This run uses the ASAP7 PDK with modified .lib files. The gates' delay, capacitance and power values were changed, so the results differ from those of the original ASAP7. The other PDK files (.lef, .gds, wire RC) are unchanged.

$ cat config.mk
export PLATFORM = asap7
export DESIGN_NAME = pc_sequencer_flat
export DESIGN_NICKNAME = d
export VERILOG_FILES = /design/src/rtl/pc_sequencer_if.sv /design/src/rtl/pc_sequencer.sv /design/src/flat_wrapper.sv
export SDC_FILE = /design/constraint.sdc
export NUM_CORES = 1
export LEC_CHECK = 0
export ABC_CLOCK_PERIOD_IN_PS = 840
export BC_NLDM_LIB_FILES = /design/modified/asap7sc7p5t_AO_RVT_FF_nldm_211120.lib /design/modified/asap7sc7p5t_INVBUF_RVT_FF_nldm_220122.lib /design/modified/asap7sc7p5t_OA_RVT_FF_nldm_211120.lib /design/modified/asap7sc7p5t_SIMPLE_RVT_FF_nldm_211120.lib /design/modified/asap7sc7p5t_SEQ_RVT_FF_nldm_220123.lib
export BUFFER_PORTS_ARGS = -buffer_cell BUFx2_ASAP7_75t_R
export CORE_MARGIN = 2.5
export CORE_UTILIZATION = 35
export CORNER = BC
export CTS_CLUSTER_SIZE = 12
export DETAILED_ROUTE_END_ITERATION = 8
export MAX_ROUTING_LAYER = M5
export PLACE_DENSITY = 0.55
export SETUP_SLACK_MARGIN = 50.0
export SLEW_MARGIN = 20
export SYNTH_ARGS = -nofsm -noshare
export SYNTH_HDL_FRONTEND = slang
export SYNTH_SLANG_ARGS = --single-unit
$ cat constraint.sdc
# times in ps, capacitances in fF
create_clock -name clk -period 840 [get_ports clk]
set_clock_uncertainty 5 [all_clocks]
set_input_delay 126 -clock clk [delete_from_list [all_inputs] [get_ports clk]]
set_output_delay 126 -clock clk [all_outputs]
set_load 0.5 [all_outputs]
$ cat src/rtl/pc_sequencer_if.sv
// Bundle of control, branch and status signals between the debug/control
// logic (master) and the program-counter sequencer (slave).
// Optional feature macro: BREAKPOINT_EN adds i_bpAddr / o_bpHit.
interface pc_sequencer_if #(
   parameter int PC_W  = 8,
   parameter int CNT_W = 16
);
   logic             i_start;
   logic             i_step;
   logic             i_haltReq;
   logic             i_stall;
   logic             i_brValid;
   logic [PC_W-1:0]  i_brTarget;
   logic [PC_W-1:0]  o_pc;
   logic             o_pcValid;
   logic [1:0]       o_state;
   logic             o_done;
   logic             o_err;
   logic [CNT_W-1:0] o_retired;
`ifdef BREAKPOINT_EN
   logic [PC_W-1:0]  i_bpAddr;
   logic             o_bpHit;
`endif

   modport master (
`ifdef BREAKPOINT_EN
      output i_bpAddr,
      input  o_bpHit,
`endif
      output i_start, i_step, i_haltReq, i_stall, i_brValid, i_brTarget,
      input  o_pc, o_pcValid, o_state, o_done, o_err, o_retired
   );

   modport slave (
`ifdef BREAKPOINT_EN
      input  i_bpAddr,
      output o_bpHit,
`endif
      input  i_start, i_step, i_haltReq, i_stall, i_brValid, i_brTarget,
      output o_pc, o_pcValid, o_state, o_done, o_err, o_retired
   );
endinterface

$ cat src/rtl/pc_sequencer.sv
// Program-counter sequencer feeding the single-cycle core's fetch PC.
// Supports run, single-step, halt, stall, branch load, end-of-program
// detection (sticky done), out-of-range branch detection (sticky err) and a
// saturating retired-instruction counter. All outputs are registered.
// Optional feature macro: BREAKPOINT_EN (halt in RUN when pc hits i_bpAddr).
module pc_sequencer #(
   parameter int PC_W     = 8,
   parameter int PROG_LEN = 21,
   parameter int RESET_PC = 0,
   parameter int CNT_W    = 16
) (
   input logic           clk,
   input logic           rst_n,
   pc_sequencer_if.slave bus
);

   typedef enum logic [1:0] {
      ST_IDLE = 2'b00,
      ST_RUN  = 2'b01,
      ST_STEP = 2'b10,
      ST_HALT = 2'b11
   } state_t;

   // One extra bit so PROG_LEN == 2**PC_W still compares correctly.
   localparam logic [PC_W:0]   PROG_LEN_W = PROG_LEN[PC_W:0];
   localparam logic [PC_W-1:0] LAST_PC    = PC_W'(PROG_LEN - 1);
   localparam logic [PC_W-1:0] RESET_PC_W = PC_W'(RESET_PC);

   state_t           r_state;
   logic [PC_W-1:0]  r_pc;
   logic             r_pcValid;
   logic             r_done;
   logic             r_err;
   logic [CNT_W-1:0] r_retired;
`ifdef BREAKPOINT_EN
   logic             r_bpHit;
   logic             r_bpSkip;
`endif

   logic [CNT_W-1:0] w_retiredInc;
   logic             w_brOut;
   logic             w_last;
   logic [PC_W-1:0]  w_nextPc;

   // Retire count saturates instead of wrapping back to zero.
   assign w_retiredInc = (r_retired == '1) ? r_retired : r_retired + 1'b1;
   // A taken branch pointing past the program is an error and ends execution.
   assign w_brOut      = bus.i_brValid && ({1'b0, bus.i_brTarget} >= PROG_LEN_W);
   // The last-instruction check precedes the increment, so pc+1 never wraps.
   assign w_last       = !bus.i_brValid && (r_pc == LAST_PC);
   assign w_nextPc     = bus.i_brValid ? bus.i_brTarget : r_pc + 1'b1;

   // Sequencer state machine: all status outputs are updated together here.
   always_ff @(posedge clk or negedge rst_n) begin
      if (!rst_n) begin
         r_state   <= ST_IDLE;
         r_pc      <= RESET_PC_W;
         r_pcValid <= 1'b0;
         r_done    <= 1'b0;
         r_err     <= 1'b0;
         r_retired <= '0;
`ifdef BREAKPOINT_EN
         r_bpHit   <= 1'b0;
         r_bpSkip  <= 1'b0;
`endif
      end else begin
`ifdef BREAKPOINT_EN
         r_bpHit <= 1'b0;
`endif
         case (r_state)
            ST_IDLE: begin
               if (bus.i_start) begin
                  r_state   <= ST_RUN;
                  r_pcValid <= 1'b1;
`ifdef BREAKPOINT_EN
                  r_bpSkip  <= 1'b1;
`endif
               end else if (bus.i_step) begin
                  r_state   <= ST_STEP;
                  r_pcValid <= 1'b1;
               end
            end
            ST_RUN: begin
`ifdef BREAKPOINT_EN
               r_bpSkip <= 1'b0;
`endif
               if (bus.i_haltReq) begin
                  r_state   <= ST_HALT;
                  r_pcValid <= 1'b0;
`ifdef BREAKPOINT_EN
               end else if ((r_pc == bus.i_bpAddr) && !r_bpSkip) begin
                  r_state   <= ST_HALT;
                  r_pcValid <= 1'b0;
                  r_bpHit   <= 1'b1;
`endif
               end else if (!bus.i_stall) begin
                  r_retired <= w_retiredInc;
                  if (w_brOut) begin
                     r_err     <= 1'b1;
                     r_done    <= 1'b1;
                     r_state   <= ST_HALT;
                     r_pcValid <= 1'b0;
                  end else if (w_last) begin
                     r_done    <= 1'b1;
                     r_state   <= ST_HALT;
                     r_pcValid <= 1'b0;
                  end else begin
                     r_pc <= w_nextPc;
                  end
               end
            end
            ST_STEP: begin
               if (!bus.i_stall) begin
                  r_state   <= ST_HALT;
                  r_pcValid <= 1'b0;
                  if (!bus.i_haltReq) begin
                     r_retired <= w_retiredInc;
                     if (w_brOut) begin
                        r_err  <= 1'b1;
                        r_done <= 1'b1;
                     end else if (w_last) begin
                        r_done <= 1'b1;
                     end else begin
                        r_pc <= w_nextPc;
                     end
                  end
               end
            end
            ST_HALT: begin
               if (bus.i_start) begin
                  r_state   <= ST_RUN;
                  r_pcValid <= 1'b1;
`ifdef BREAKPOINT_EN
                  r_bpSkip  <= 1'b1;
`endif
                  if (r_done) begin
                     r_pc      <= RESET_PC_W;
                     r_retired <= '0;
                     r_done    <= 1'b0;
                     r_err     <= 1'b0;
                  end
               end else if (bus.i_step && !r_done) begin
                  r_state   <= ST_STEP;
                  r_pcValid <= 1'b1;
               end
            end
         endcase
      end
   end

   assign bus.o_pc      = r_pc;
   assign bus.o_pcValid = r_pcValid;
   assign bus.o_state   = r_state;
   assign bus.o_done    = r_done;
   assign bus.o_err     = r_err;
   assign bus.o_retired = r_retired;
`ifdef BREAKPOINT_EN
   assign bus.o_bpHit   = r_bpHit;
`endif

endmodule
$ cat src/flat_wrapper.sv
// flat-port wrapper written by rule: the top's interface ports become plain ports
module pc_sequencer_flat 
#(
   parameter int PC_W     = 8,
   parameter int PROG_LEN = 21,
   parameter int RESET_PC = 0,
   parameter int CNT_W    = 16
)
  (clk, rst_n, bus_i_start, bus_i_step, bus_i_haltReq, bus_i_stall, bus_i_brValid, bus_i_brTarget, bus_o_pc, bus_o_pcValid, bus_o_state, bus_o_done, bus_o_err, bus_o_retired);
  pc_sequencer_if #(.PC_W(PC_W), .CNT_W(CNT_W)) bus_i ();
  input logic clk;
  input logic rst_n;
  input wire logic [$bits(bus_i.i_start)-1:0] bus_i_start;
  input wire logic [$bits(bus_i.i_step)-1:0] bus_i_step;
  input wire logic [$bits(bus_i.i_haltReq)-1:0] bus_i_haltReq;
  input wire logic [$bits(bus_i.i_stall)-1:0] bus_i_stall;
  input wire logic [$bits(bus_i.i_brValid)-1:0] bus_i_brValid;
  input wire logic [$bits(bus_i.i_brTarget)-1:0] bus_i_brTarget;
  output wire logic [$bits(bus_i.o_pc)-1:0] bus_o_pc;
  output wire logic [$bits(bus_i.o_pcValid)-1:0] bus_o_pcValid;
  output wire logic [$bits(bus_i.o_state)-1:0] bus_o_state;
  output wire logic [$bits(bus_i.o_done)-1:0] bus_o_done;
  output wire logic [$bits(bus_i.o_err)-1:0] bus_o_err;
  output wire logic [$bits(bus_i.o_retired)-1:0] bus_o_retired;
  assign bus_i.i_start = bus_i_start;
  assign bus_i.i_step = bus_i_step;
  assign bus_i.i_haltReq = bus_i_haltReq;
  assign bus_i.i_stall = bus_i_stall;
  assign bus_i.i_brValid = bus_i_brValid;
  assign bus_i.i_brTarget = bus_i_brTarget;
  assign bus_o_pc = bus_i.o_pc;
  assign bus_o_pcValid = bus_i.o_pcValid;
  assign bus_o_state = bus_i.o_state;
  assign bus_o_done = bus_i.o_done;
  assign bus_o_err = bus_i.o_err;
  assign bus_o_retired = bus_i.o_retired;
  pc_sequencer #(.PC_W(PC_W), .PROG_LEN(PROG_LEN), .RESET_PC(RESET_PC), .CNT_W(CNT_W)) u_core (.clk(clk), .rst_n(rst_n), .bus(bus_i));
endmodule
$ cat asap7_excerpts/config.mk
# Some lines of asap7/config.mk
# A value set with ?= is a default, which the design's own settings replace.
export DONT_USE_CELLS          = *x1p*_ASAP7* *xp*_ASAP7*
export DONT_USE_CELLS          += SDF* ICG*
export PLACE_DENSITY ?= 0.60
export MIN_ROUTING_LAYER       ?= M2
export MIN_CLK_ROUTING_LAYER   ?= M4
export MAX_ROUTING_LAYER       ?= M7
$ cat asap7_excerpts/tech.lef
# Some lines of asap7/lef/asap7_tech_1x_201209.lef
LAYER M2
  TYPE ROUTING ;
  DIRECTION HORIZONTAL ;
  WIDTH 0.018 ;
  PITCH 0.045 0.036 ;
END M2
LAYER M3
  TYPE ROUTING ;
  DIRECTION VERTICAL ;
  PITCH 0.036 ;
  WIDTH 0.018 ;
END M3
LAYER M4
  TYPE ROUTING ;
  DIRECTION HORIZONTAL ;
  PITCH 0.048 ;
  WIDTH 0.024 ;
END M4
LAYER M5
  TYPE ROUTING ;
  DIRECTION VERTICAL ;
  PITCH 0.048 ;
  WIDTH 0.024 ;
END M5
LAYER M6
  TYPE ROUTING ;
  DIRECTION HORIZONTAL ;
  PITCH 0.064 ;
  WIDTH 0.032 ;
END M6
LAYER M7
  TYPE ROUTING ;
  DIRECTION VERTICAL ;
  PITCH 0.064 ;
  WIDTH 0.032 ;
  TYPE ROUTING ;
  DIRECTION VERTICAL ;
END M7
# Some lines of asap7/lef/asap7sc7p5t_28_R_1x_220121a.lef
SITE asap7sc7p5t
  CLASS CORE ;
  SIZE 0.054 BY 0.270 ;
END asap7sc7p5t
$ cat asap7_excerpts/setRC.tcl
# Some lines of asap7/setRC.tcl
# Resistance in kohm and capacitance in fF, per um of wire. Final timing uses extracted values instead.
set_layer_rc -layer M2 -resistance 4.62311E-02 -capacitance 1.84542E-01
set_layer_rc -layer M3 -resistance 3.63251E-02 -capacitance 1.53955E-01
set_layer_rc -layer M4 -resistance 2.03083E-02 -capacitance 1.89434E-01
set_layer_rc -layer M5 -resistance 1.93005E-02 -capacitance 1.71593E-01
set_layer_rc -layer M6 -resistance 1.18619E-02 -capacitance 1.76146E-01
set_layer_rc -layer M7 -resistance 1.25311E-02 -capacitance 1.47030E-01
set_wire_rc -signal -resistance 3.23151E-02 -capacitance 1.73323E-01
set_wire_rc -clock -resistance 5.13971E-02 -capacitance 1.44549E-01
$ cat asap7_excerpts/modified/cells.lib
/* modified .lib: these are not the original PDK's values */
/* Excerpt of the modified library that the flow read. Cells: for some kinds of gate, the type with
   the most total area after synthesis of the first run. It also covers part of the worst setup path
   after layout of the first run. Some of that path's arcs have their delay table, with only the
   index points near the path's slews and loads. Of an arc's conditions, only those that set its
   delay on the path are kept. The other tables are samples, cut to their first index points. Units
   and nominal conditions, the same in each file, are given once. Other cells, attributes and tables
   are omitted. */
/* /design/modified/asap7sc7p5t_AO_RVT_FF_nldm_211120.lib (modified) */
library (asap7sc7p5t_AO_RVT_FF_nldm_211120) {
  delay_model : table_lookup;
  capacitive_load_unit (1,ff);
  leakage_power_unit : "1pW";
  time_unit : "1ps";
  voltage_unit : "1V";
  nom_voltage : 0.77;
  lu_table_template (delay_template_7x7_x1) {
    variable_1 : input_net_transition;
    variable_2 : total_output_net_capacitance;
  }
  cell (AO21x1_ASAP7_75t_R) {
    area : 0.08748;
    leakage_power () {
      value : 39.3672;
    }
    pin (Y) {
      direction : output;
      function : "(A1 * A2) + (B)";
      max_capacitance : 46.08;
      timing () {
        related_pin : "A1";
        timing_sense : positive_unate;
        timing_type : combinational;
        cell_rise (delay_template_7x7_x1) {
          index_1 ("5, 10, 20");
          index_2 ("0.72, 1.44");
          values ( \
            "12.9208, 15.3044", \
            "13.8408, 16.2283", \
            "15.364, 17.7952" \
          );
        }
      }
    }
    pin (A1) {
      direction : input;
      capacitance : 0.669609;
    }
    pin (A2) {
      direction : input;
      capacitance : 0.684907;
    }
    pin (B) {
      direction : input;
      capacitance : 0.68522;
    }
  }
}
/* /design/modified/asap7sc7p5t_INVBUF_RVT_FF_nldm_220122.lib (modified) */
library (asap7sc7p5t_INVBUF_RVT_FF_nldm_211120) {
  lu_table_template (delay_template_7x7_x1) {
    variable_1 : input_net_transition;
    variable_2 : total_output_net_capacitance;
  }
  cell (BUFx2_ASAP7_75t_R) {
    area : 0.0729;
    leakage_power () {
      value : 48.708;
    }
    pin (Y) {
      direction : output;
      function : "A";
      max_capacitance : 92.16;
      timing () {
        related_pin : "A";
        timing_sense : positive_unate;
        timing_type : combinational;
        cell_rise (delay_template_7x7_x1) {
          index_1 ("5, 10");
          index_2 ("1.44, 2.88");
          values ( \
            "12.3197, 14.54", \
            "13.8, 16.0146" \
          );
        }
      }
    }
    pin (A) {
      direction : input;
      capacitance : 0.605894;
    }
  }
  cell (INVx1_ASAP7_75t_R) {
    area : 0.04374;
    leakage_power () {
      value : 23.4837;
    }
    pin (Y) {
      direction : output;
      function : "!A";
      max_capacitance : 46.08;
      timing () {
        related_pin : "A";
        timing_sense : negative_unate;
        timing_type : combinational;
        cell_rise (delay_template_7x7_x1) {
          index_1 ("5, 10, 20");
          index_2 ("0.72, 1.44, 2.88");
          values ( \
            "5.81731, 8.02926, 12.3606", \
            "7.47277, 9.91282, 14.2247", \
            "9.81556, 13.0567, 18.164" \
          );
        }
      }
    }
    pin (A) {
      direction : input;
      capacitance : 0.663205;
    }
  }
}
/* /design/modified/asap7sc7p5t_OA_RVT_FF_nldm_211120.lib (modified) */
library (asap7sc7p5t_OA_RVT_FF_nldm_211120) {
  lu_table_template (delay_template_7x7_x1) {
    variable_1 : input_net_transition;
    variable_2 : total_output_net_capacitance;
  }
  power_lut_template (power_template_7x7_x1) {
    variable_1 : input_transition_time;
    variable_2 : total_output_net_capacitance;
  }
  cell (OA211x2_ASAP7_75t_R) {
    area : 0.11664;
    leakage_power () {
      value : 84.5999;
    }
    pin (Y) {
      direction : output;
      function : "(A1 * B * C) + (A2 * B * C)";
      max_capacitance : 92.16;
      timing () {
        related_pin : "C";
        timing_sense : positive_unate;
        timing_type : combinational;
        when : "(A1 * A2 * B)";
        cell_fall (delay_template_7x7_x1) {
          index_1 ("20, 40, 80, 160");
          index_2 ("1.44, 2.88");
          values ( \
            "47.6074, 51.9621", \
            "58.1785, 62.5362", \
            "76.1465, 80.7829", \
            "102.231, 107.331" \
          );
        }
      }
      internal_power () {
        related_pin : "C";
        when : "(!A1 * A2 * B)";
        rise_power (power_template_7x7_x1) {
          index_1 ("5, 10, 20");
          index_2 ("1.44, 2.88");
          values ( \
            "0.256383, 0.263086", \
            "0.254006, 0.260481", \
            "0.251055, 0.256525" \
          );
        }
      }
    }
    pin (A1) {
      direction : input;
      capacitance : 0.400463;
    }
    pin (A2) {
      direction : input;
      capacitance : 0.42211;
    }
    pin (B) {
      direction : input;
      capacitance : 0.323393;
    }
    pin (C) {
      direction : input;
      capacitance : 0.330973;
    }
  }
  cell (OAI22x1_ASAP7_75t_R) {
    area : 0.1458;
    pin (Y) {
      direction : output;
      function : "(!A1 * !A2) + (!B1 * !B2)";
      max_capacitance : 46.08;
      timing () {
        related_pin : "B1";
        timing_sense : negative_unate;
        timing_type : combinational;
        when : "(A1 * A2 * !B2)";
        cell_rise (delay_template_7x7_x1) {
          index_1 ("5, 10, 20");
          index_2 ("0.72, 1.44, 2.88");
          values ( \
            "13.528, 16.313, 21.8383", \
            "15.2785, 18.0785, 23.6323", \
            "18.303, 21.4043, 27.09" \
          );
        }
      }
    }
    pin (A1) {
      direction : input;
      capacitance : 0.886254;
    }
    pin (A2) {
      direction : input;
      capacitance : 0.988041;
    }
    pin (B1) {
      direction : input;
      capacitance : 0.817249;
    }
    pin (B2) {
      direction : input;
      capacitance : 0.924452;
    }
  }
}
/* /design/modified/asap7sc7p5t_SIMPLE_RVT_FF_nldm_211120.lib (modified) */
library (asap7sc7p5t_SIMPLE_RVT_FF_nldm_250407) {
  lu_table_template (delay_template_7x7) {
    variable_1 : input_net_transition;
    variable_2 : total_output_net_capacitance;
  }
  power_lut_template (power_template_7x7) {
    variable_1 : input_transition_time;
    variable_2 : total_output_net_capacitance;
  }
  cell (AND3x1_ASAP7_75t_R) {
    area : 0.08748;
    cell_leakage_power : 38.0446;
    leakage_power () {
      value : 38.0446;
    }
    pin (Y) {
      direction : output;
      function : "(A * B * C)";
      max_capacitance : 46.08;
      timing () {
        related_pin : "A";
        timing_sense : positive_unate;
        timing_type : combinational;
        cell_rise (delay_template_7x7) {
          index_1 ("5, 10, 20");
          index_2 ("0.72, 1.44, 2.88");
          values ( \
            "21.4861, 24.9781, 30.941", \
            "23.199, 26.6716, 32.6252", \
            "26.5944, 30.0853, 36.0577" \
          );
        }
      }
    }
    pin (A) {
      direction : input;
      capacitance : 0.457325;
    }
    pin (B) {
      direction : input;
      capacitance : 0.428713;
    }
    pin (C) {
      direction : input;
      capacitance : 0.451792;
    }
  }
  cell (NAND2x1_ASAP7_75t_R) {
    area : 0.08748;
    cell_leakage_power : 38.7021;
    leakage_power () {
      value : 38.7021;
    }
    pin (Y) {
      direction : output;
      function : "(!A) + (!B)";
      max_capacitance : 46.08;
      timing () {
        related_pin : "A";
        timing_sense : negative_unate;
        timing_type : combinational;
        cell_rise (delay_template_7x7) {
          index_1 ("5, 10, 20");
          index_2 ("0.72, 1.44, 2.88");
          values ( \
            "8.22024, 10.3426, 14.4683", \
            "9.95762, 12.0927, 16.2464", \
            "13.032, 15.5724, 19.8898" \
          );
        }
      }
    }
    pin (A) {
      direction : input;
      capacitance : 1.03582;
    }
    pin (B) {
      direction : input;
      capacitance : 1.03733;
    }
  }
  cell (NOR2x1_ASAP7_75t_R) {
    area : 0.08748;
    cell_leakage_power : 42.2031;
    leakage_power () {
      value : 42.2031;
    }
    pin (Y) {
      direction : output;
      function : "(!A * !B)";
      max_capacitance : 46.08;
      timing () {
        related_pin : "A";
        timing_sense : negative_unate;
        timing_type : combinational;
        cell_rise (delay_template_7x7) {
          index_1 ("5, 10");
          index_2 ("0.72, 1.44, 2.88");
          values ( \
            "5.76612, 7.3715, 10.5114", \
            "6.80184, 8.45846, 11.6141" \
          );
        }
      }
    }
    pin (A) {
      direction : input;
      capacitance : 1.13302;
    }
    pin (B) {
      direction : input;
      capacitance : 1.14836;
    }
  }
  cell (OR3x1_ASAP7_75t_R) {
    area : 0.08748;
    cell_leakage_power : 35.6753;
    leakage_power () {
      value : 35.6753;
    }
    pin (Y) {
      direction : output;
      function : "(A) + (B) + (C)";
      max_capacitance : 46.08;
      internal_power () {
        related_pin : "C";
        rise_power (power_template_7x7) {
          index_1 ("5, 10");
          index_2 ("0.72, 1.44");
          values ( \
            "0.530286, 0.547639", \
            "0.517085, 0.530884" \
          );
        }
      }
    }
    pin (A) {
      direction : input;
      capacitance : 0.581789;
    }
    pin (B) {
      direction : input;
      capacitance : 0.545736;
    }
    pin (C) {
      direction : input;
      capacitance : 0.575179;
    }
  }
  cell (OR4x2_ASAP7_75t_R) {
    area : 0.11664;
    pin (Y) {
      direction : output;
      function : "(A) + (B) + (C) + (D)";
      max_capacitance : 92.16;
      timing () {
        related_pin : "B";
        timing_sense : positive_unate;
        timing_type : combinational;
        cell_fall (delay_template_7x7) {
          index_1 ("20, 40, 80");
          index_2 ("2.88, 5.76");
          values ( \
            "48.5261, 55.5543", \
            "54.4839, 61.4941", \
            "64.1593, 71.4058" \
          );
        }
      }
    }
    pin (A) {
      direction : input;
      capacitance : 0.584688;
    }
    pin (B) {
      direction : input;
      capacitance : 0.546433;
    }
    pin (C) {
      direction : input;
      capacitance : 0.544398;
    }
    pin (D) {
      direction : input;
      capacitance : 0.560446;
    }
  }
  cell (OR5x1_ASAP7_75t_R) {
    area : 0.11664;
    pin (Y) {
      direction : output;
      function : "(A) + (B) + (C) + (D) + (E)";
      max_capacitance : 46.08;
      timing () {
        related_pin : "B";
        timing_sense : positive_unate;
        timing_type : combinational;
        cell_fall (delay_template_7x7) {
          index_1 ("20, 40");
          index_2 ("5.76, 11.52");
          values ( \
            "63.6085, 83.3568", \
            "69.1878, 88.9936" \
          );
        }
      }
      timing () {
        related_pin : "D";
        timing_sense : positive_unate;
        timing_type : combinational;
        cell_fall (delay_template_7x7) {
          index_1 ("40, 80, 160");
          index_2 ("5.76, 11.52, 23.04");
          values ( \
            "71.3949, 91.1527, 127.753", \
            "77.1971, 97.2394, 133.973", \
            "86.1892, 106.531, 143.661" \
          );
        }
      }
    }
    pin (A) {
      direction : input;
      capacitance : 0.504933;
    }
    pin (B) {
      direction : input;
      capacitance : 0.465005;
    }
    pin (C) {
      direction : input;
      capacitance : 0.463222;
    }
    pin (D) {
      direction : input;
      capacitance : 0.463583;
    }
    pin (E) {
      direction : input;
      capacitance : 0.499868;
    }
  }
  cell (TIEHIx1_ASAP7_75t_R) {
    area : 0.04374;
    cell_leakage_power : 0.44972;
    leakage_power () {
      value : 0.44972;
    }
    pin (H) {
      direction : output;
      function : "1";
    }
  }
  cell (XOR2x2_ASAP7_75t_R) {
    area : 0.16038;
    cell_leakage_power : 108.827;
    leakage_power () {
      value : 108.827;
    }
    pin (Y) {
      direction : output;
      function : "(A * !B) + (!A * B)";
      max_capacitance : 92.16;
      timing () {
        related_pin : "A";
        timing_sense : non_unate;
        timing_type : combinational;
        cell_rise (delay_template_7x7) {
          index_1 ("5, 10");
          index_2 ("1.44, 2.88");
          values ( \
            "30.9816, 34.449", \
            "32.9496, 36.4225" \
          );
        }
      }
    }
    pin (A) {
      direction : input;
      capacitance : 0.756828;
    }
    pin (B) {
      direction : input;
      capacitance : 0.822122;
    }
  }
}
/* /design/modified/asap7sc7p5t_SEQ_RVT_FF_nldm_220123.lib (modified) */
library (asap7sc7p5t_SEQ_RVT_FF_nldm_220123) {
  lu_table_template (delay_template_7x7) {
    variable_1 : input_net_transition;
    variable_2 : total_output_net_capacitance;
  }
  power_lut_template (passive_power_template_7x1) {
    variable_1 : input_transition_time;
  }
  cell (DFFASRHQNx1_ASAP7_75t_R) {
    area : 0.37908;
    leakage_power () {
      value : 114.403;
    }
    pin (QN) {
      direction : output;
      function : "IQN";
      max_capacitance : 46.08;
      timing () {
        related_pin : "CLK";
        timing_sense : non_unate;
        timing_type : rising_edge;
        cell_fall (delay_template_7x7) {
          index_1 ("20, 40");
          index_2 ("2.88, 5.76");
          values ( \
            "41.9013, 49.7986", \
            "45.2941, 53.1978" \
          );
        }
      }
    }
    pin (CLK) {
      direction : input;
      capacitance : 0.417616;
      internal_power () {
        when : "(!D * !RESETN * !SETN * !QN)";
        rise_power (passive_power_template_7x1) {
          index_1 ("5, 10");
          values ( \
            "0.62886, 0.619761" \
          );
        }
      }
    }
    pin (D) {
      direction : input;
      capacitance : 0.517446;
    }
    pin (RESETN) {
      direction : input;
      capacitance : 0.666414;
    }
    pin (SETN) {
      direction : input;
      capacitance : 0.966502;
    }
    ff (IQN,IQNN) {
      clear : "!SETN";
      clocked_on : "CLK";
      next_state : "!D";
      preset : "!RESETN";
    }
  }
}
# results with the modified .lib
# Cells and area after synthesis of the first run, for the excerpt's cell types

Instances and area:

| cell                          | number | area of all instances (um^2) |
|---|---|---|
| DFFASRHQNx1                   | 29     | 10.993 |
| OA211x2                       | 19     | 2.216 |
| OR3x1                         | 19     | 1.662 |
| INVx1                         | 37     | 1.618 |
| OAI22x1                       | 10     | 1.458 |
| AND3x1                        | 13     | 1.137 |
| AO21x1                        | 11     | 0.962 |
| NAND2x1                       | 10     | 0.875 |
| BUFx2                         | 7      | 0.510 |
| NOR2x1                        | 4      | 0.350 |
| OR5x1                         | 3      | 0.350 |
| XOR2x2                        | 1      | 0.160 |
| OR4x2                         | 1      | 0.117 |
| TIEHIx1                       | 1      | 0.044 |
| types not in the excerpt (19) | 62     | 7.042 |
| total                         | 227    | 29.495 |

# Cell delays on the worst setup path of the routed design of the first run

Loads are pin plus wire capacitance. Wire resistance can move a delay away from a plain table lookup.

Path kind: register to register
Launch clock arrival: 34.9 ps

Arc by arc:

| cell        | pins      | edges        | wire delay to the input (ps) | slew at the input (ps) | output load (fF) | arc delay (ps) | output arrival (ps) |
|---|---|---|---|---|---|---|---|
| DFFASRHQNx1 | CLK to QN | rise to fall | 0.0                          | 20.0                   | 5.69             | 49.2           | 84.1 |
| OR4x2       | B to Y    | fall to fall | 0.9                          | 34.2                   | 5.67             | 59.3           | 144.3 |
| OR5x1       | B to Y    | fall to fall | 0.6                          | 31.9                   | 6.30             | 68.2           | 213.1 |
| OR5x1       | D to Y    | fall to fall | 1.0                          | 55.0                   | 9.38             | 85.3           | 299.5 |
| OA211x2     | C to Y    | fall to fall | 0.9                          | 77.0                   | 0.86             | 73.0           | 373.3 |
| OAI22x1     | B1 to Y   | fall to rise | 0.1                          | 17.0                   | 0.64             | 17.1           | 390.5 |

Data arrival time: 390.5 ps
Data required time: 860.0 ps
Path slack: 469.5 ps

# results with the modified .lib
==> summary.txt, run 1 <==
outcome: completed
Syn Area/Cell: 0.1299 um^2
fin crit period: 370.5 ps
PortBufs: 43
FP Rows: 33
CP max stage cell: OR5x1
iteration-0 DRC count of the detailed router: 57
Area Growth Syn to Fin: 20.91%
FF-to-FF setup slack: 469 ps
Max Cap Viol: 0
VDD IR-drop max: 1753 uV
critical-path cell list: OR4x2 > OR5x1 > OR5x1 > OA211x2 > OAI22x1
M3 Wirelength: 315 um
DP HPWL: 554.3 um
initial core utilization: 36.27%
Top Ports: 44
Antenna Nets Post-Route: 0
required time of the critical path: 860 ps
Placement Setup Slack: 472.4 ps
crit share post-route: 44.11%
# diodes: 0
DIE AREA: 201.1 um^2
worst-skew pair later-pin latency: 36 ps
CTS tree: built
category of the most critical setup path: reg2reg
crit path capture type: flip-flop
crit path max fanout: 14
Hold Path Class: reg2reg
Total GRT Usage: 5.661%
fmax: 2699 MHz
Inst Count DP: 355
Startpoint Class: flip-flop
vias per cell: 6.567
Worst-path clk slew: 21 ps
Crit path top cell by count: OR5x1
WP data arrival: 391 ps
sequential area share after synthesis: 37.27%
fin cells: 363
fin worst setup slack: 469.5 ps
Final setup viols: 0
CTS root buf: BUFx2
DR DRC count: 0
Sum Neg Setup Slack: 0 ps
first-pass GRT wire length: 1.125 mm
gpl congestion: 0.5753
M2 Routed Length: 284 um
Slew Viols, Final: 0
Layout Nets: 311
number of distinct library cells after synthesis: 33
Post-Syn Area: 29.50 um^2
Syn Inst Count: 227
actual slew at the worst max-slew pin: 82.83 ps
routed wire length: 720 um
synthesized flop and latch total: 29
Slew HR: 74.12%
final hold vios: 0
CTS Buf Count: 5
total grt overflow: 0
Post CTS Setup Buffer Count: 0
Synth Warn #: 1
total clock sinks: 29
# hold bufs at CTS: 0
cells on worst reg2reg path: 5
Hold Path Depth: 1
largest net degree at the start of global routing: 30
peak per-stage delay on the critical path: 85 ps
share of layout cells above drive strength 1: 35.35%
RSZ-0062 raised after global routing: false
Leak Pwr: 10.54 nW
Die Wd: 14.18 um
CTS H-tree depth: 2
DIE HEIGHT: 14.18 um
DRT Pass-1 Iters: 3
DR vias: 2384
Power Dens Cells: 10060 nW/um^2
CTS resizes: 0
wire length per cell: 1.983 um
vias in the first global route: 2134
core area: 81.31 um^2
CTS Buffer Depth: 2
routed length on M4: 99 um
power breakdown:
| part | switching (mW) | leakage, nW | internal, mW |
|---|---|---|---|
| Sequential | 0.0249 | 1.87 | 0.138 |
| Combinational | 0.0716 | 8.42 | 0.0923 |
| Clock | 0.0186 | 0.247 | 0.0137 |
| Total | 0.115 | 10.5 | 0.244 |
state kept, by name, indices dropped and copies added (netlist names):
name                  flops
u_core.bus.o_done         1
u_core.bus.o_err          1
u_core.bus.o_pc           8
u_core.bus.o_pcValid      1
u_core.bus.o_retired     16
u_core.bus.o_state        2
layout make-up:
cell class | count | area, um^2
Fill cell | 453 | 45.65
Multi-Input combinational cell | 151 | 16.10
Sequential cell | 29 | 10.99
Timing Repair Buffer | 43 | 3.135
Tap cell | 66 | 1.925
Inverter | 37 | 1.618
Tie cell | 29 | 1.268
Clock buffer | 6 | 0.4811
Clock inverter | 2 | 0.1458
worst paths after layout:
path	end	from
max	u_core.bus.o_retired[1]	u_core.bus.o_retired[1]
min	u_core.bus.o_pcValid	u_core.bus.o_pcValid
max reg2reg	u_core.bus.o_retired[1]	u_core.bus.o_retired[1]
min reg2reg	u_core.bus.o_pcValid	u_core.bus.o_pcValid
max in group asynchronous	u_core.bus.o_retired[14]	rst_n
min in group asynchronous	u_core.bus.o_retired[2]	rst_n
cells in the final DEF (no fill, tap or decap), drive strengths merged:
cell | netlist | final
AO211 | 1 | 1
AND2 | 7 | 7
NOR2 | 5 | 5
AND3 | 13 | 13
NAND3 | 1 | 1
AOI21 | 3 | 3
OR3 | 21 | 21
DFFASRHQN | 29 | 29
INV | 37 | 39
OR5 | 3 | 3
BUF | 9 | 49
OR2 | 12 | 12
OA21 | 5 | 5
AOI22 | 1 | 1
AO32 | 3 | 3
OA22 | 4 | 4
TIEHI | 1 | 29
NOR3 | 1 | 1
OAI22 | 10 | 10
XOR2 | 1 | 1
NAND2 | 11 | 11
AO22 | 3 | 3
OA211 | 19 | 19
OAI21 | 11 | 11
OR4 | 4 | 4
AND5 | 1 | 1
AO21 | 11 | 11
cell usage after synthesis:
cell type | n | share of area, %
NAND2x1 | 10 | 3.0
OA22x2 | 4 | 2.0
OR4x1 | 3 | 1.0
OR4x2 | 1 | 0.40
AOI21x1 | 3 | 1.2
TIEHIx1 | 1 | 0.15
AO22x1 | 3 | 1.3
OA21x2 | 5 | 1.7
OR5x1 | 3 | 1.2
XOR2x2 | 1 | 0.54
AOI22x1 | 1 | 0.49
AO21x1 | 11 | 3.3
NAND3x1 | 1 | 0.54
NOR2x2 | 1 | 0.49
BUFx6f | 1 | 0.49
OR3x1 | 19 | 5.6
INVx1 | 37 | 5.5
AND5x1 | 1 | 0.40
NOR2x1 | 4 | 1.2
NOR3x1 | 1 | 0.54
AO32x1 | 3 | 1.2
AND3x1 | 13 | 3.9
OR2x2 | 12 | 3.6
OA211x2 | 19 | 7.5
OAI21x1 | 11 | 4.3
AO211x2 | 1 | 0.79
BUFx2 | 7 | 1.7
DFFASRHQNx1 | 29 | 37
NAND2x2 | 1 | 0.49
OR3x4 | 2 | 0.89
AND2x2 | 7 | 2.1
OAI22x1 | 10 | 4.9
BUFx3 | 1 | 0.30
worst max-delay path, delay by kind of cell (launching register included):
kind,cells,cell delay [ps]
AOI/OAI and AO/OA,2,90
and+or+nand+nor,3,213
DFF,1,49
through the flow:
stage / cell area (um^2) / power [mW] / util [%] / hold WS [ps]
3_3_place_gp: 35.04 / 0.3318 / 43.09 / 28.96
4_1_cts: 35.66 / 0.3617 / 43.86 / 29.21
3_5_place_dp: 35.04 / 0.3315 / 43.09 / 28.95
2_1_floorplan: 30.72 / 0.2908 / - / 27.68
6_report: 35.66 / 0.3588 / 43.86 / 29.06
5_1_grt: 35.66 / 0.3732 / 43.86 / 30.40
cells by family after synthesis:
kind of cell	count (synthesis)	synth area share [%]
other cells	1	0.1483
xor+xnor	1	0.5437
flops	29	37.27
compound gates	71	28.77
simple gates	79	25.26
buf+inv	46	8.008
layer usage:
layer	track usage [%]	share of wire (%)	vias up
M1	-	-	913
M2	9.669	39	1324
M3	7.604	44	126
M4	3.116	14	21
M5	0.9972	2.8	0
M6	-	0	0
M7	-	0	-
No activity file was read; power rests on OpenSTA's default activity.
==> run 2, diff against run 1 <==
--- a/config.mk
+++ b/config.mk
@@ -5,7 +5,8 @@
 export SDC_FILE = /design/constraint.sdc
 export NUM_CORES = 1
 export LEC_CHECK = 0
-export ABC_CLOCK_PERIOD_IN_PS = 840
+export ABC_AREA = 1
+export ABC_CLOCK_PERIOD_IN_PS = 360
 export BC_NLDM_LIB_FILES = /design/modified/asap7sc7p5t_AO_RVT_FF_nldm_211120.lib /design/modified/asap7sc7p5t_INVBUF_RVT_FF_nldm_220122.lib /design/modified/asap7sc7p5t_OA_RVT_FF_nldm_211120.lib /design/modified/asap7sc7p5t_SIMPLE_RVT_FF_nldm_211120.lib /design/modified/asap7sc7p5t_SEQ_RVT_FF_nldm_220123.lib
 export BUFFER_PORTS_ARGS = -buffer_cell BUFx2_ASAP7_75t_R
 export CORE_MARGIN = 2.5
@@ -14,7 +15,7 @@
 export CTS_CLUSTER_SIZE = 12
 export DETAILED_ROUTE_END_ITERATION = 8
 export MAX_ROUTING_LAYER = M5
-export PLACE_DENSITY = 0.55
+export PLACE_DENSITY = 0.54
 export SETUP_SLACK_MARGIN = 50.0
 export SLEW_MARGIN = 20
 export SYNTH_ARGS = -nofsm -noshare
==> constraint.sdc (replaced) <==
# times in ps, capacitances in fF
create_clock -name clk -period 360 [get_ports clk]
set_clock_uncertainty 5 [all_clocks]
set_input_delay 54 -clock clk [delete_from_list [all_inputs] [get_ports clk]]
set_output_delay 54 -clock clk [all_outputs]
set_load 0.5 [all_outputs]
# results with the modified .lib
==> summary.txt, run 2 <==
Startpoint Class: flip-flop
Worst R2R End: u_core.bus.o_retired[15]
commonest cells after routing, fill and taps aside: 49 x BUFx2, 42 x NOR2x1, 42 x NAND2x1
FP Rows: 37 (+12%)
DR vias: 2511 (+5.3%)
top post-synthesis cells by count: 42 x NAND2x1, 42 x NOR2x1, 40 x INVx1
synthesized flop and latch total: 29 (unchanged)
CTS Buffer Depth: 2 (unchanged)
Leak Pwr: 13.84 nW (+31%)
Slew Viols, Final: 0 (unchanged)
Max Cap Viol: 0 (unchanged)
Sum Neg Setup Slack: 0 ps (unchanged)
gpl congestion: 0.5974 (+3.8%)
total clock sinks: 29 (unchanged)
FILL cells: 582 (+28%)
DIE HEIGHT: 15.37 um (+8.4%)
Die Wd: 15.37 um (+8.4%)
Synth area leaders: DFFASRHQNx1 29%, NAND2x1 9.8%, NOR2x1 9.8%
CTS Buf Count: 5 (unchanged)
vias per cell: 5.694 (-13%)
RR Startpoint: u_core.bus.o_state[0]
Hold WS: 24.94 ps (-4.119 ps)
total power: 0.7494 mW (+110%)
max reg flops: 16 (unchanged)
DIE AREA: 236.1 um^2 (+17%)
first-pass GRT wire length: 1.207 mm (+7.3%)
Hold Path Class: in2reg
crit share post-route: 78.67% (+35 points)
peak per-stage delay on the critical path: 51 ps (-35 ps)
Multi-input gate area: 23.27 um^2 (+45%)
top-area cell type share of the netlist area: 29.22% (-8.0 points)
VDD IR-drop max: 4598 uV (+160%)
WP data arrival: 311 ps (-80 ps)
DRT Pass-1 Iters: 2 (-1)
number of distinct library cells after synthesis: 27 (-18%)
Area Growth Syn to Fin: 16.44%
fin crit period: 283.2 ps (-87.31 ps)
Syn Inst Count: 295 (+30%)
category of the most critical setup path: reg2reg
cells on worst reg2reg path: 7 (+2)
Total GRT Usage: 5.186% (-0.47 points)
fin worst setup slack: 76.78 ps (-392.7 ps)
CTS resizes: 0 (unchanged)
Final Util: 42.51% (-1.4 points)
CP max stage cell: DFFASRHQNx1
largest net degree at the start of global routing: 30 (unchanged)
area leader, netlist: DFFASRHQNx1
wire length per cell: 1.726 um (-13%)
RSZ-0062 raised after global routing: false
Post CTS Setup Buffer Count: 0 (unchanged)
routed wire length: 761 um (+5.7%)
fmax: 3531 MHz (+31%)
required time of the critical path: 387 ps (-473 ps)
# hold bufs at CTS: 0 (unchanged)
core area: 103.0 um^2 (+27%)
crit path capture type: flip-flop
# diodes: 0 (unchanged)
total grt overflow: 0 (unchanged)
commonest non-fill, non-tap cell in the layout: BUFx2
CTS tree: built
iteration-0 DRC count of the detailed router: 27 (-53%)
Final setup viols: 0 (unchanged)
Power Dens Cells: 17110 nW/um^2 (+70%)
worst-skew pair later-pin latency: 35 ps (about the same)
Critical Path Start: u_core.bus.o_state[0]
vias in the first global route: 2419 (+13%)
register area: 10.99 um^2 (unchanged)
initial core utilization: 36.51% (+0.23 points)
PortBufs: 43 (unchanged)
FF-to-FF setup slack: 77 ps (-393 ps)
CTS H-tree depth: 2 (unchanged)
DR DRC count: 0 (unchanged)
DP HPWL: 610.1 um (+10%)
Worst path depth: 7 (+2)
final hold vios: 0 (unchanged)
actual slew at the worst max-slew pin: 85.25 ps (+2.421 ps)
Post-Syn Area: 37.62 um^2 (+28%)
share of layout cells above drive strength 1: 29.70% (-5.7 points)
Placement Setup Slack: 84.29 ps (-388.1 ps)
CTS root buf: BUFx2
Antenna Nets Post-Route: 0 (unchanged)
cell family with most CP delay: simple AND/OR/NAND/NOR gates
Top Ports: 44 (unchanged)
outcome: completed
Syn Area/Cell: 0.1275 um^2 (-1.9%)
Layout Nets: 381 (+23%)
critical-path cell list: NOR2x2 > AND2x2 > OAI21x1 > BUFx3 > NOR2x2 > NAND2x1 > NAND2x1
crit path max fanout: 27 (+13)
asr flop ratio synth: 100.0% (unchanged)
sequential area share after synthesis: 29.22% (-8.0 points)
CP bufs+invs: 1 (+1)
Synth Warn #: 1 (unchanged)
predominant post-synthesis flop cell: DFFASRHQNx1
Worst-path clk slew: 20 ps (about the same)
Worst setup endpoint: u_core.bus.o_retired[15]
Slew HR: 73.36% (-0.76 points)
[run 2: cell count changes after synthesis, sizes merged, moves of 4 or more]
| cell | change |
|---|---|
| AND3 | -7 |
| NOR2 | +46 |
| AOI21 | +17 |
| OR2 | -12 |
| NAND2 | +51 |
| INV | +12 |
| OAI21 | +12 |
| OR3 | -21 |
| NOR3 | +15 |
| OA211 | -19 |
| OA22 | -4 |
| OAI22 | -10 |
[run 2: metal layers]
metal | vias up | routed length, um | GRT usage (%)
M7 | - | 0 | -
M5 | 0 | 34 | 1.187
M3 | 84 | 378 | 8.323
M4 | 33 | 49 | 1.555
M2 | 1372 | 298 | 8.211
M1 | 1022 | - | -
M6 | 0 | 0 | -
[run 2: worst min path at each step]
stage,cells after the start,end,slack (ps),start
floorplan,0,u_core.bus.o_done,35,rst_n
global placement,3,u_core.bus.o_pcValid,38,u_core.bus.o_pcValid
detailed placement,3,u_core.bus.o_pcValid,38,u_core.bus.o_pcValid
CTS,2,u_core.bus.o_state[1],24,bus_i_start
global route,2,u_core.bus.o_state[1],23,bus_i_start
finish,2,u_core.bus.o_state[1],25,bus_i_start
[run 2: cell families (layout without fill, tap and decap cells)]
| logic type | after synthesis | in the layout | synth area share [%] |
|---|---|---|---|
| other cells | 1 | 29 | 0.1163 |
| simple gates | 147 | 147 | 43.45 |
| compound gates | 58 | 58 | 17.13 |
| flops | 29 | 29 | 29.22 |
| buf+inv | 57 | 101 | 8.798 |
| xor+xnor | 3 | 3 | 1.279 |
[run 2: power breakdown]
| group | switching, mW | total [mW] | internal, mW |
|---|---|---|---|
| clock network | 0.0422 | 0.0677 | 0.0255 |
| logic | 0.228 | 0.400 | 0.173 |
| registers | 0.0392 | 0.281 | 0.242 |
[run 2: worst register-to-register path, stage delays in order, from the launching register on]
cell and delay, ps:
DFFASRHQNx1 51, NOR2x2 34, AND2x2 41, OAI21x1 16, BUFx3 39, NOR2x2 56, NAND2x1 31, NAND2x1 8
[run 2: cell type report]
type | instances | share of cell area (%)
clock buffers | 6 | 0.9987
clock inverters | 2 | 0.2663
inverters | 49 | 5.326
multi-input cells | 208 | 53.13
flip-flops and latches | 29 | 25.10
well taps | 74 | 4.927
tie cells | 29 | 2.896
repair buffers | 44 | 7.357
[run 2: per-stage QoR]
| stage | std cells | area [um^2] |
|---|---|---|
| after global routing | 441 | 43.80 |
| after global placement | 433 | 43.24 |
| after floorplan | 323 | 38.84 |
| after CTS | 441 | 43.80 |
| after detailed placement | 433 | 43.24 |
| final | 441 | 43.80 |
==> run 3, diff against run 2 <==
--- a/config.mk
+++ b/config.mk
@@ -6,7 +6,7 @@
 export NUM_CORES = 1
 export LEC_CHECK = 0
 export ABC_AREA = 1
-export ABC_CLOCK_PERIOD_IN_PS = 360
+export ABC_CLOCK_PERIOD_IN_PS = 255
 export BC_NLDM_LIB_FILES = /design/modified/asap7sc7p5t_AO_RVT_FF_nldm_211120.lib /design/modified/asap7sc7p5t_INVBUF_RVT_FF_nldm_220122.lib /design/modified/asap7sc7p5t_OA_RVT_FF_nldm_211120.lib /design/modified/asap7sc7p5t_SIMPLE_RVT_FF_nldm_211120.lib /design/modified/asap7sc7p5t_SEQ_RVT_FF_nldm_220123.lib
 export BUFFER_PORTS_ARGS = -buffer_cell BUFx2_ASAP7_75t_R
 export CORE_MARGIN = 2.5
@@ -15,7 +15,7 @@
 export CTS_CLUSTER_SIZE = 12
 export DETAILED_ROUTE_END_ITERATION = 8
 export MAX_ROUTING_LAYER = M5
-export PLACE_DENSITY = 0.54
+export PLACE_DENSITY = 0.56
 export SETUP_SLACK_MARGIN = 50.0
 export SLEW_MARGIN = 20
 export SYNTH_ARGS = -nofsm -noshare
==> constraint.sdc (replaced) <==
# times in ps, capacitances in fF
create_clock -name clk -period 255 [get_ports clk]
set_clock_uncertainty 5 [all_clocks]
set_input_delay 38.25 -clock clk [delete_from_list [all_inputs] [get_ports clk]]
set_output_delay 38.25 -clock clk [all_outputs]
set_load 0.5 [all_outputs]
# results with the modified .lib
==> summary.txt, run 3 (synthesized netlist as in run 2, its figures left out) <==
Slew HR: 72.09% (-1.3 points)
Final setup viols: 0 (unchanged)
final hold vios: 0 (unchanged)
DP HPWL: 620.9 um (+1.8%)
crit path max fanout: 17 (-37%)
commonest non-fill, non-tap cell in the layout: BUFx2
wire length per cell: 1.705 um (-1.2%)
internal power: 0.7003 mW (+59%)
total grt overflow: 0 (unchanged)
PortBufs: 43 (unchanged)
DIE HEIGHT: 15.37 um (unchanged)
Die Wd: 15.37 um (unchanged)
initial core utilization: 36.51% (unchanged)
DIE AREA: 236.1 um^2 (unchanged)
Hold WS: 9.604 ps (-15.34 ps)
Total GRT Usage: 5.463% (+0.28 points)
CTS Buf Count: 5 (unchanged)
Antenna Nets Post-Route: 0 (unchanged)
Layout Nets: 405 (+6.3%)
fin crit period: 199.0 ps (-84.21 ps)
clock share of power: 8.2% (-0.8 points)
CTS tree: built
# diodes: 0 (unchanged)
RSZ-0062 raised after global routing: true
Hold Path Class: in2async
sw frac: 39.60% (-1.6 points)
Comb pwr share: 57.6% (+4.2 points)
routed wire length: 793 um (+4.2%)
Startpoint Class: flip-flop
crit share post-route: 78.04% (-0.63 points)
Slew Viols, Final: 0 (unchanged)
critical-path cell list: INVx3 > NOR2x2 > NOR2x2 > NOR3x2 > OAI21x1 > BUFx5 > OAI21x1 > NAND2x2
DR vias: 2651 (+5.6%)
Max Cap Viol: 0 (unchanged)
max reg flops: 16 (unchanged)
Leak Pwr: 15.37 nW (+11%)
actual slew at the worst max-slew pin: 89.30 ps (+4.058 ps)
CTS H-tree depth: 2 (unchanged)
vias per cell: 5.701 (+0.13%)
gpl congestion: 0.5666 (-5.2%)
crit path capture type: flip-flop
CP max stage cell: DFFASRHQNx1
worst-skew pair later-pin latency: 36 ps (about the same)
largest net degree at the start of global routing: 30 (unchanged)
peak per-stage delay on the critical path: 51 ps (about the same)
# hold bufs at CTS: 0 (unchanged)
first-pass GRT wire length: 1.257 mm (+4.1%)
vias in the first global route: 2502 (+3.4%)
Sum Neg Setup Slack: 0 ps (unchanged)
core area: 103.0 um^2 (unchanged)
DR DRC count: 0 (unchanged)
iteration-0 DRC count of the detailed router: 31 (+15%)
Power Dens Cells: 25060 nW/um^2 (+46%)
VDD IR-drop max: 7096 uV (+54%)
outcome: completed
DRT Pass-1 Iters: 2 (unchanged)
Area Growth Syn to Fin: 22.99%
category of the most critical setup path: reg2reg
CP bufs+invs: 2 (+1)
FP Rows: 37 (unchanged)
share of layout cells above drive strength 1: 34.27% (+4.6 points)
CTS root buf: BUFx2
CTS Buffer Depth: 2 (unchanged)
WP data arrival: 217 ps (-93 ps)
sequential power share: 34.2% (-3.3 points)
required time of the critical path: 273 ps (-114 ps)
cell family with most CP delay: flip-flops
Top Ports: 44 (unchanged)
P_sw: 0.4592 mW (+49%)
Worst-path clk slew: 20 ps (about the same)
fmax: 5025 MHz (+42%)
commonest cells after routing, fill and taps aside: 49 x BUFx2, 42 x NOR2x1, 42 x NAND2x1
total clock sinks: 29 (unchanged)
-- run 3: cell count changes in the layout (fill, tap and decap cells not counted) --
cell | before | now
AND2x2 | 8 | 6
AND2x4 | 0 | 2
BUFx4f | 0 | 1
BUFx5 | 0 | 1
BUFx6f | 0 | 3
BUFx3 | 1 | 20
INVx2 | 8 | 9
INVx1 | 40 | 39
-- run 3: path summary, 6_finish.rpt --
check	start	end	slack [ps]	cells after the start
worst max-delay path	u_core.bus.o_state[1]	u_core.bus.o_retired[9]	56	8
worst min-delay path	rst_n	u_core.bus.o_pc[6]	10	1
worst max register to register	u_core.bus.o_state[1]	u_core.bus.o_retired[9]	56	8
worst min register to register	u_core.bus.o_pcValid	u_core.bus.o_pcValid	38	3
max in group asynchronous	rst_n	u_core.bus.o_retired[12]	213	1
min in group clk	bus_i_start	u_core.bus.o_state[1]	10	2
-- run 3: area by class of cell --
cell class	count	area (um^2)
clock buffer	6	0.4374
clock inverter	2	0.1166
fill	578	56.77
inverter	49	2.347
multi-input combinational	208	23.39
sequential	29	10.99
tap	74	2.158
tie	29	1.268
timing repair buffer	68	5.555
-- run 3: layer usage --
metal  global-route usage (%)  routed length (um)  vias to the layer above
M7                          -                   0                        -
M6                          -                   0                        0
M5                      1.394                  31                        0
M4                      1.859                  69                       31
M3                      8.323                 385                      109
M2                      8.842                 306                     1441
M1                          -                   -                     1070
-- run 3: power groups by stage --
stage,registers (mW),logic (mW),clock network [mW]
2_1_floorplan,0.396,0.518,0
3_3_place_gp,0.406,0.587,0
3_5_place_dp,0.406,0.588,0
4_1_cts,0.397,0.641,0.0996
5_1_grt,0.399,0.703,0.105
6_report,0.396,0.668,0.0950
-- run 3: timing repair --
action	4_1_cts	5_1_grt
pin swaps	4	14
setup buffers	9	10
gates resized for setup	2	6
setup endpoints to repair	24	26
cloned	0	0
endpoints found under the hold margin	0	0
-- run 3: per-stage QoR --
| stage | std cells | setup WS, ps | utilization, % | total power, mW | instance area (um^2) |
|---|---|---|---|---|---|
| detailed placement | 438 | 34.40 | 42.39 | 0.9941 | 43.68 |
| floorplan | 323 | 57.95 | - | 0.9140 | 38.84 |
| global route | 465 | 47.79 | 44.90 | 1.207 | 46.26 |
| CTS | 455 | 48.15 | 43.87 | 1.137 | 45.20 |
| global placement | 438 | 36.97 | 42.39 | 0.9932 | 43.68 |
| finish | 465 | 55.99 | 44.90 | 1.159 | 46.26 |
